File: src/rtl/barrelshifter_pipe.sv
// Pipelined barrel shifter: one registered stage per shift-amount bit, with valid/ready on both sides.
// Optional macro BSHIFT_BUBBLE_COLLAPSE_EN gives each stage its own load enable so bubbles are squeezed out.
module barrelshifter_pipe #(
  parameter int unsigned D_SIZE = 32,
  parameter int unsigned S_SIZE = $clog2(D_SIZE)
) (
  input  logic              clk_in,
  input  logic              rst_n_in,
  input  logic              in_valid_in,
  output logic              in_ready_out,
  input  logic [D_SIZE-1:0] x_in,
  input  logic [S_SIZE-1:0] s_in,
  input  logic [2:0]        op_in,
  output logic              out_valid_out,
  input  logic              out_ready_in,
  output logic [D_SIZE-1:0] y_out,
  output logic              zf_out,
  output logic              vf_out,
  output logic              cf_out
);

  localparam int unsigned L = S_SIZE;

  typedef enum logic [2:0] {
    OP_SRL     = 3'b000,
    OP_SRA     = 3'b001,
    OP_ROR     = 3'b010,
    OP_ROR_ALT = 3'b011,
    OP_SLL     = 3'b100,
    OP_SLA     = 3'b101,
    OP_ROL     = 3'b110,
    OP_ROL_ALT = 3'b111
  } op_e;

  function automatic logic [D_SIZE-1:0] shift_step(input logic [D_SIZE-1:0] d,
                                                   input op_e op,
                                                   input int unsigned amt);
    logic [D_SIZE-1:0]        r;
    logic signed [D_SIZE-1:0] sd;
    logic [D_SIZE-2:0]        lo;
    sd = d;
    lo = d[D_SIZE-2:0] << amt;
    r  = d;
    case (op)
      OP_SRL:             r = d >> amt;
      OP_SRA:             r = sd >>> amt;
      OP_ROR, OP_ROR_ALT: r = (d >> amt) | (d << (D_SIZE - amt));
      OP_SLL:             r = d << amt;
      OP_SLA:             r = {d[D_SIZE-1], lo};
      OP_ROL, OP_ROL_ALT: r = (d << amt) | (d >> (D_SIZE - amt));
    endcase
    return r;
  endfunction

  // Bits leaving the magnitude field of an SLA step are d[D-2 : D-1-amt]; any that differ from the sign overflow.
  function automatic logic sla_lost(input logic [D_SIZE-1:0] d, input int unsigned amt);
    logic [D_SIZE-1:0] mask;
    mask = '1;
    mask = (mask >> (D_SIZE - amt)) << (D_SIZE - 1 - amt);
    return |((d ^ {D_SIZE{d[D_SIZE-1]}}) & mask);
  endfunction

  logic [L-1:0]        en;
  logic [L-1:0]        stage_vld;
  logic [S_SIZE-1:0]   s_m1;
  logic                cf0;
  logic                zf_q;

  // x[s-1] for right ops, x[D-s] for left ops; D-s equals ~(s-1) within S_SIZE bits.
  always_comb begin
    s_m1 = s_in - S_SIZE'(1);
    cf0  = 1'b0;
    if (s_in != '0) begin
      cf0 = op_in[2] ? x_in[~s_m1] : x_in[s_m1];
    end
  end

`ifdef BSHIFT_BUBBLE_COLLAPSE_EN
  always_comb begin
    logic nxt_load;
    en       = '0;
    nxt_load = out_ready_in;
    for (int unsigned i = 0; i < L; i++) begin
      en[L-1-i] = !stage_vld[L-1-i] || nxt_load;
      nxt_load  = en[L-1-i];
    end
  end
`else
  always_comb begin
    en = {L{!out_valid_out || out_ready_in}};
  end
`endif

  for (genvar k = 0; k < L; k++) begin : g_stage
    localparam int unsigned AMT = 1 << k;

    logic                s_vld;
    logic [D_SIZE-1:0]   s_dat;
    op_e                 s_op;
    logic [S_SIZE-1-k:0] s_rem;
    logic                s_cf;
    logic                s_vf;
    logic [D_SIZE-1:0]   dat_d;
    logic                vf_d;
    logic                vld_q;
    logic [D_SIZE-1:0]   dat_q;
    logic                cf_q;
    logic                vf_q;

    if (k == 0) begin : g_src
      assign s_vld = in_valid_in;
      assign s_dat = x_in;
      assign s_op  = op_e'(op_in);
      assign s_rem = s_in;
      assign s_cf  = cf0;
      assign s_vf  = 1'b0;
    end else begin : g_src
      assign s_vld = g_stage[k-1].vld_q;
      assign s_dat = g_stage[k-1].dat_q;
      assign s_op  = g_stage[k-1].g_mid.op_q;
      assign s_rem = g_stage[k-1].g_mid.rem_q;
      assign s_cf  = g_stage[k-1].cf_q;
      assign s_vf  = g_stage[k-1].vf_q;
    end

    always_comb begin
      dat_d = s_dat;
      vf_d  = s_vf;
      if (s_rem[0]) begin
        dat_d = shift_step(s_dat, s_op, AMT);
        vf_d  = s_vf | ((s_op == OP_SLA) && sla_lost(s_dat, AMT));
      end
    end

    // Payload only loads with a valid op so idle outputs keep their last value.
    always_ff @(posedge clk_in or negedge rst_n_in) begin
      if (!rst_n_in) begin
        vld_q <= 1'b0;
        dat_q <= '0;
        cf_q  <= 1'b0;
        vf_q  <= 1'b0;
      end else if (en[k]) begin
        vld_q <= s_vld;
        if (s_vld) begin
          dat_q <= dat_d;
          cf_q  <= s_cf;
          vf_q  <= vf_d;
        end
      end
    end

    if (k < L-1) begin : g_mid
      op_e                 op_q;
      logic [S_SIZE-2-k:0] rem_q;
      always_ff @(posedge clk_in or negedge rst_n_in) begin
        if (!rst_n_in) begin
          op_q  <= OP_SRL;
          rem_q <= '0;
        end else if (en[k] && s_vld) begin
          op_q  <= s_op;
          rem_q <= s_rem[S_SIZE-1-k:1];
        end
      end
    end

    assign stage_vld[k] = vld_q;
  end

  always_ff @(posedge clk_in or negedge rst_n_in) begin
    if (!rst_n_in) begin
      zf_q <= 1'b0;
    end else if (en[L-1] && g_stage[L-1].s_vld) begin
      zf_q <= ~|g_stage[L-1].dat_d;
    end
  end

  assign in_ready_out  = en[0];
  assign out_valid_out = stage_vld[L-1];
  assign y_out         = g_stage[L-1].dat_q;
  assign zf_out        = zf_q;
  assign vf_out        = g_stage[L-1].vf_q;
  assign cf_out        = g_stage[L-1].cf_q;

endmodule

File: config.mk
export PLATFORM = ihp-sg13g2
export DESIGN_NAME = barrelshifter_pipe
export DESIGN_NICKNAME = d
export VERILOG_FILES = /design/src/rtl/barrelshifter_pipe.sv
export SDC_FILE = /design/constraint.sdc
export NUM_CORES = 1
export LEC_CHECK = 0
export BUFFER_PORTS_ARGS = -buffer_cell sg13g2_buf_2
export CORE_UTILIZATION = 40
export DETAILED_ROUTE_END_ITERATION = 12
export PLACE_DENSITY = 0.63
export SYNTH_ARGS = -nofsm -noshare
export SYNTH_HDL_FRONTEND = slang
export SYNTH_SLANG_ARGS = --single-unit
File: constraint.sdc
create_clock -name clk_in -period 1.7 [get_ports clk_in]
set_input_delay 0.51 -clock clk_in [delete_from_list [all_inputs] [get_ports clk_in]]
set_output_delay 0.51 -clock clk_in [all_outputs]
set_load 0.05 [all_outputs]
-- After elaboration in Yosys (flattened, before gate mapping)
Index checks and enable logic that the tools add are counted.
- logic and storage cells: 145
- bits in registers: 198
- output and inout bits: 37
- input bits: 44
- eq/ne operators: 35
- order comparisons: 2
- bitwise operators: 19
- add/sub/neg operators: 1
- reduce and logical (&&, ||, !) cells: 38
- muxes and demuxes: 21
- operators with widths (operator ; number):
    $pmux 32 s6 ; 4
    $mux 32 ; 5
    $pmux 32 s5 ; 1
    $xor 31x31->31 ; 5
    $eq 3x3->1 const B ; 20
    $or 24x32->32 ; 1
    $or 28x32->32 ; 1
    $or 30x32->32 ; 1
    $or 31x32->32 ; 1
    $or 32x1->32 ; 1
    $or 32x16->32 ; 1
    $or 32x2->32 ; 1
    $or 32x4->32 ; 1
    $or 32x8->32 ; 1
    $reduce_or 32->1 ; 1
    $eq 3x2->1 const B ; 10
    $reduce_or 2->1 ; 9
    $reduce_or 16->1 ; 1
    $eq 3x1->1 const B ; 5
    $logic_not 3->1 ; 5
    $lt 5x6->1 const B ; 2
    $bmux 1 s5 ; 2
    $logic_and 1x1->1 ; 10
    $reduce_and 2->1 ; 5
    9 further kinds ; 22

-- Logic depth before layout (Yosys ltp)
- depth in word-level cells: 6
- depth in mapped cells: 9
- mapped depth without buffers: 6

-- Worst setup path before layout
OpenSTA, ideal clock, no wires.
- path type: in2reg
- start: input out_ready_in
- end: register g_stage[1].dat_q[31]
- data required time: 1.572 ns
- stages: 8
- slack: 0.279 ns
- arrival: 1.292 ns
- cell sequence: nand2b_1 buf_2 nand2_1 buf_1 buf_4 buf_2 nand2_1 o21ai_1
- word-level cells in the longest chain between the ends: 2
- ends and longest elaborated chain (element ; line ; source):
    start, declared ; 15 ; input logic out_ready_in,
    $logic_or 1x1->1 ; 90 ; en = {L{!out_valid_out || out_ready_in}};
    via in_ready_out ; 10 ; output logic in_ready_out,
    $reduce_and 2->1 (no line) ; n/a ;
    end signal, assigned ; 145 ; dat_q <= dat_d;
    end, declared ; 106 ; logic [D_SIZE-1:0] dat_q;
The timed path passes the listed nets, and every way through them passes these cells.
A chain may end at the register's enable or synchronous reset.

-- Final worst setup path
- start: register g_stage[3].g_mid.op_q[2]
- end: register g_stage[4].dat_q[21] (netlist: y_out[21])
- word-level cells in the longest chain between the ends: 4
- elaborated cells between the ends (all ways): 11
- ends and longest elaborated chain (element ; line ; source):
    start, declared ; 153 ; op_e op_q;
    start signal, assigned ; 160 ; op_q <= s_op;
    $eq 3x3->1 / $eq 3x2->1 (equally long branches) ; 44 ; case (op)
    $reduce_or 4->1 (no line) ; n/a ;
    $pmux 32 s5 (*) ; 44 ;
    $mux 32 (*) ; 129 ; if (s_rem[0]) begin
    end signal, assigned ; 145 ;
    end, declared ; 106 ;
Mark *: on every way between the ends. The rest lies on a longest branch, timed or not.

==> flow_summary.yaml <==
run_status:
  outcome: "finished, violations left"
  failed_checks: "fanout limit"
route:
  ant_nets: 0
  drt_wl_total_um: 47300
  viasPerCell: 6.72
  drt_iter0_markers: 911
  drt_pass1_iterations: 5
  avgRoutedWirePerCell_um: 26.9
  drc: 0
  num_vias: 11815
floorplan:
  start_util_pct: 40.7
  tap_cells: 0
  io-pin-count: 81
  row_count: 61
  die_h_um: 269
  fp.coreArea_mm2: 0.0538
  die_area_mm2: 0.0723
  die_x_um: 269
sta:
  fin_skew_ps: 11.1
  fanout_violations: 1
  finalCritPeriodShare_pct: 86.7
  max_slew.worst_pin.slew_ps: 375
  slew_viol_final: 0
  rsz0062_at_grt: "false"
  setup_viol: 0
  hold_viol: 0
  tns_ps: 0
  timing.fmax_mhz: 679
  fin_crit_ps: 1470
  slew_headroom_pct: 85.0
power_and_ir_drop:
  power_density_mw_per_mm2: 864
  combPwrFrac_pct: 30.8
  switching_share_pct: 32.3
  clkPwrFrac_pct: 19.7
  seq_power_share_pct: 49.5
  power.total_mw: 21.4
  ir_worst_vdd_v: 0.0201
  p_int_mw: 14.5
  leakage_nw: 1940
  p_switching_mw: 6.91
cells_and_area:
  final_cell_count_no_fill: 1759
  num-nets-final: 1799
  finish.utilization_pct: 46.0
  n_antenna_cell: 0
  design_area_mm2: 0.0247
  drive_gt1_share_pct: 10.6
  syn_to_final_growth_pct: 13.1
logic_synthesis:
  synth_area_per_cell_um2: 14.0
  synth_comb_area_leader: "simple AND/OR/NAND/NOR gates"
  synth_xor_area_share_pct: 0.0663
  synth_common_cells: "nand2_1 (363), o21ai_1 (298), dfrbpq_1 (198)"
  synthMuxAreaShare_pct: 2.83
  synth_area_leader_cell: "dfrbpq_1"
  synth.area.top_cells: "dfrbpq_1 (44%), o21ai_1 (12%), nand2_1 (12%)"
  synth-compound-area-share_pct: 20.2
  yosys_most_used_dff: "dfrbpq_1"
  seq_area_frac_synth_pct: 44.3
  synth_warnings: 1
  synth_top_area_share_pct: 44.3
  synthCells: 1567
  syn_nets: 1611
  netlist_area_mm2: 0.0219
  yosysUniqueCellTypes: 31
  ys_ff_latch: 198
  yosysMostFrequentCell: "nand2_1"
  synthSimpleGateAreaFrac_pct: 25.1
critical_path:
  crit_path_end_kind: "register"
  crit_fanout: 8
  r2r_cells: 7
  arrival_ps: 1730
  r2r_end: "y_out[21]$_DFFE_PN0P_"
  critPathLaunchType: "register"
  crit_required_ps: 1960
  r2r_setup_slack_ps: 230
  critical_path_class: "reg -> reg"
  r2r_start: "g_stage[3].g_mid.op_q[2]$_DFFE_PN0P_"
cts:
  htree_levels: 5
  clock_path_buffers: 3
  cts-hold-fix-buffers: 0
  cts_tree: "built"
  cts-root-buf: "buf_8"
  numCtsBuffers: 49
  cts_sinks: 198
  cts_resized: 0
  clkSlewWorstSetupHoldPaths_ps: 30
  cts_setup_buffers: 0
  clk_latency_ps: 380
grt:
  grt_overflow_total: 0
  grt_pass1_vias: 11152
  antenna_found_initial: 0
  grt_pass1_wl_um: 73700
  grtUsageTotal_pct: 8.49
  grt_max_degree: 17
hold_path:
  hold_end: "y_out[7]$_DFFE_PN0P_"
  hold_start: "y_out[7]$_DFFE_PN0P_"
  whs_path_depth: 2
  holdCritPathClass: "reg -> reg"
job:
  drv_cap: 0
placed_design:
  dpl.cell_count: 1704
  gp_congestion: 0.539
  dp_hpwl_um: 37400
  place_area_mm2: 0.0232
  port_buffers: 80
==> flip-flops by register name (all words and copies together), names as in the netlist <==
register / flops
g_stage.g_mid.op_q: 12
g_stage.g_mid.rem_q: 10
g_stage.vld_q: 4
vf_out: 1
y_out: 32
g_stage.cf_q: 4
cf_out: 1
out_valid_out: 1
zf_out: 1
g_stage.vf_q: 4
g_stage.dat_q: 128
==> critical path: stages, from the launching register on <==
cell      delay, ps
dfrbpq_1        240
or2_1           180
o21ai_1         340
buf_2           220
buf_1           120
a21oi_1          40
nor3_1          120
a21o_1          100
==> cell families (layout without fill, tap and decap cells) <==
family	count (synthesis)	in the layout
AO/OA/AOI/OAI	453	453
flip-flops	198	198
AND/OR/NAND/NOR	674	674
buffers and inverters	208	400
XOR/XNOR	1	1
multiplexers	33	33
==> metrics by stage <==
stage	hold WS [ps]	setup slack, ps
final	278	226
after global routing	293	128
after global placement	273	139
after CTS	284	195
after detailed placement	276	91.8
after floorplan	262	279
==> worst max path at each step <==
stage	endpoint	cells past startpoint	start	slack (ps)
floorplan	g_stage[1].dat_q[31]$_DFFE_PN0P_	8	out_ready_in	280
global placement	g_stage[0].cf_q$_DFFE_PN0P_	9	s_in[1]	140
detailed placement	g_stage[2].dat_q[23]$_DFFE_PN0P_	9	out_ready_in	90
CTS	in_ready_out	3	out_valid_out$_DFFE_PN0P_	200
global route	y_out[24]$_DFFE_PN0P_	6	g_stage[3].g_mid.op_q[2]$_DFFE_PN0P_	130
finish	y_out[21]$_DFFE_PN0P_	7	g_stage[3].g_mid.op_q[2]$_DFFE_PN0P_	230
==> layout make-up <==
class                           instances  area, µm²
Sequential cell                       198       9700
Clock inverter                          6       32.7
Multi-Input combinational cell       1161      10500
Fill cell                            3298      29000
Timing Repair Buffer                  321       2840
Clock buffer                           49       1500
Inverter                               24        132
==> power groups by stage <==
| stage | logic [mW] | clock network, mW | registers, mW |
|---|---|---|---|
| floorplan | 4.80 | 0 | 10.2 |
| global placement | 6.42 | 0 | 10.6 |
| detailed placement | 6.53 | 0 | 10.7 |
| CTS | 6.57 | 4.25 | 10.6 |
| global route | 7.35 | 4.44 | 10.8 |
| finish | 6.58 | 4.21 | 10.6 |
==> per-layer routing <==
metal	share of wire, %	routed length, µm	global-route usage [%]
Metal2	52	24600	22.5
Metal3	41	19600	12.3
Metal4	6.6	3150	0.362
Metal5	0.12	57	0
==> cells in the final DEF (no fill, tap or decap) <==
master,n
nand2_1,363
o21ai_1,298
dfrbpq_1,198
buf_1,188
nand3_1,114
buf_2,109
a22oi_1,58
a21oi_1,51
nand2b_1,50
buf_8,48
nor2_1,42
nor3_1,37
mux2_1,32
inv_1,29
a21o_1,28
nor2b_1,20
a221oi_1,18
buf_16,16
and2_1,13
nand4_1,10
buf_4,9
nor4_1,8
or2_1,4
nand3b_1,4
or4_1,3
nor4_2,2
and4_1,2
nand2b_2,1
or3_1,1
mux4_1,1
xnor2_1,1
inv_2,1
No activity file was read; power rests on OpenSTA's default activity.
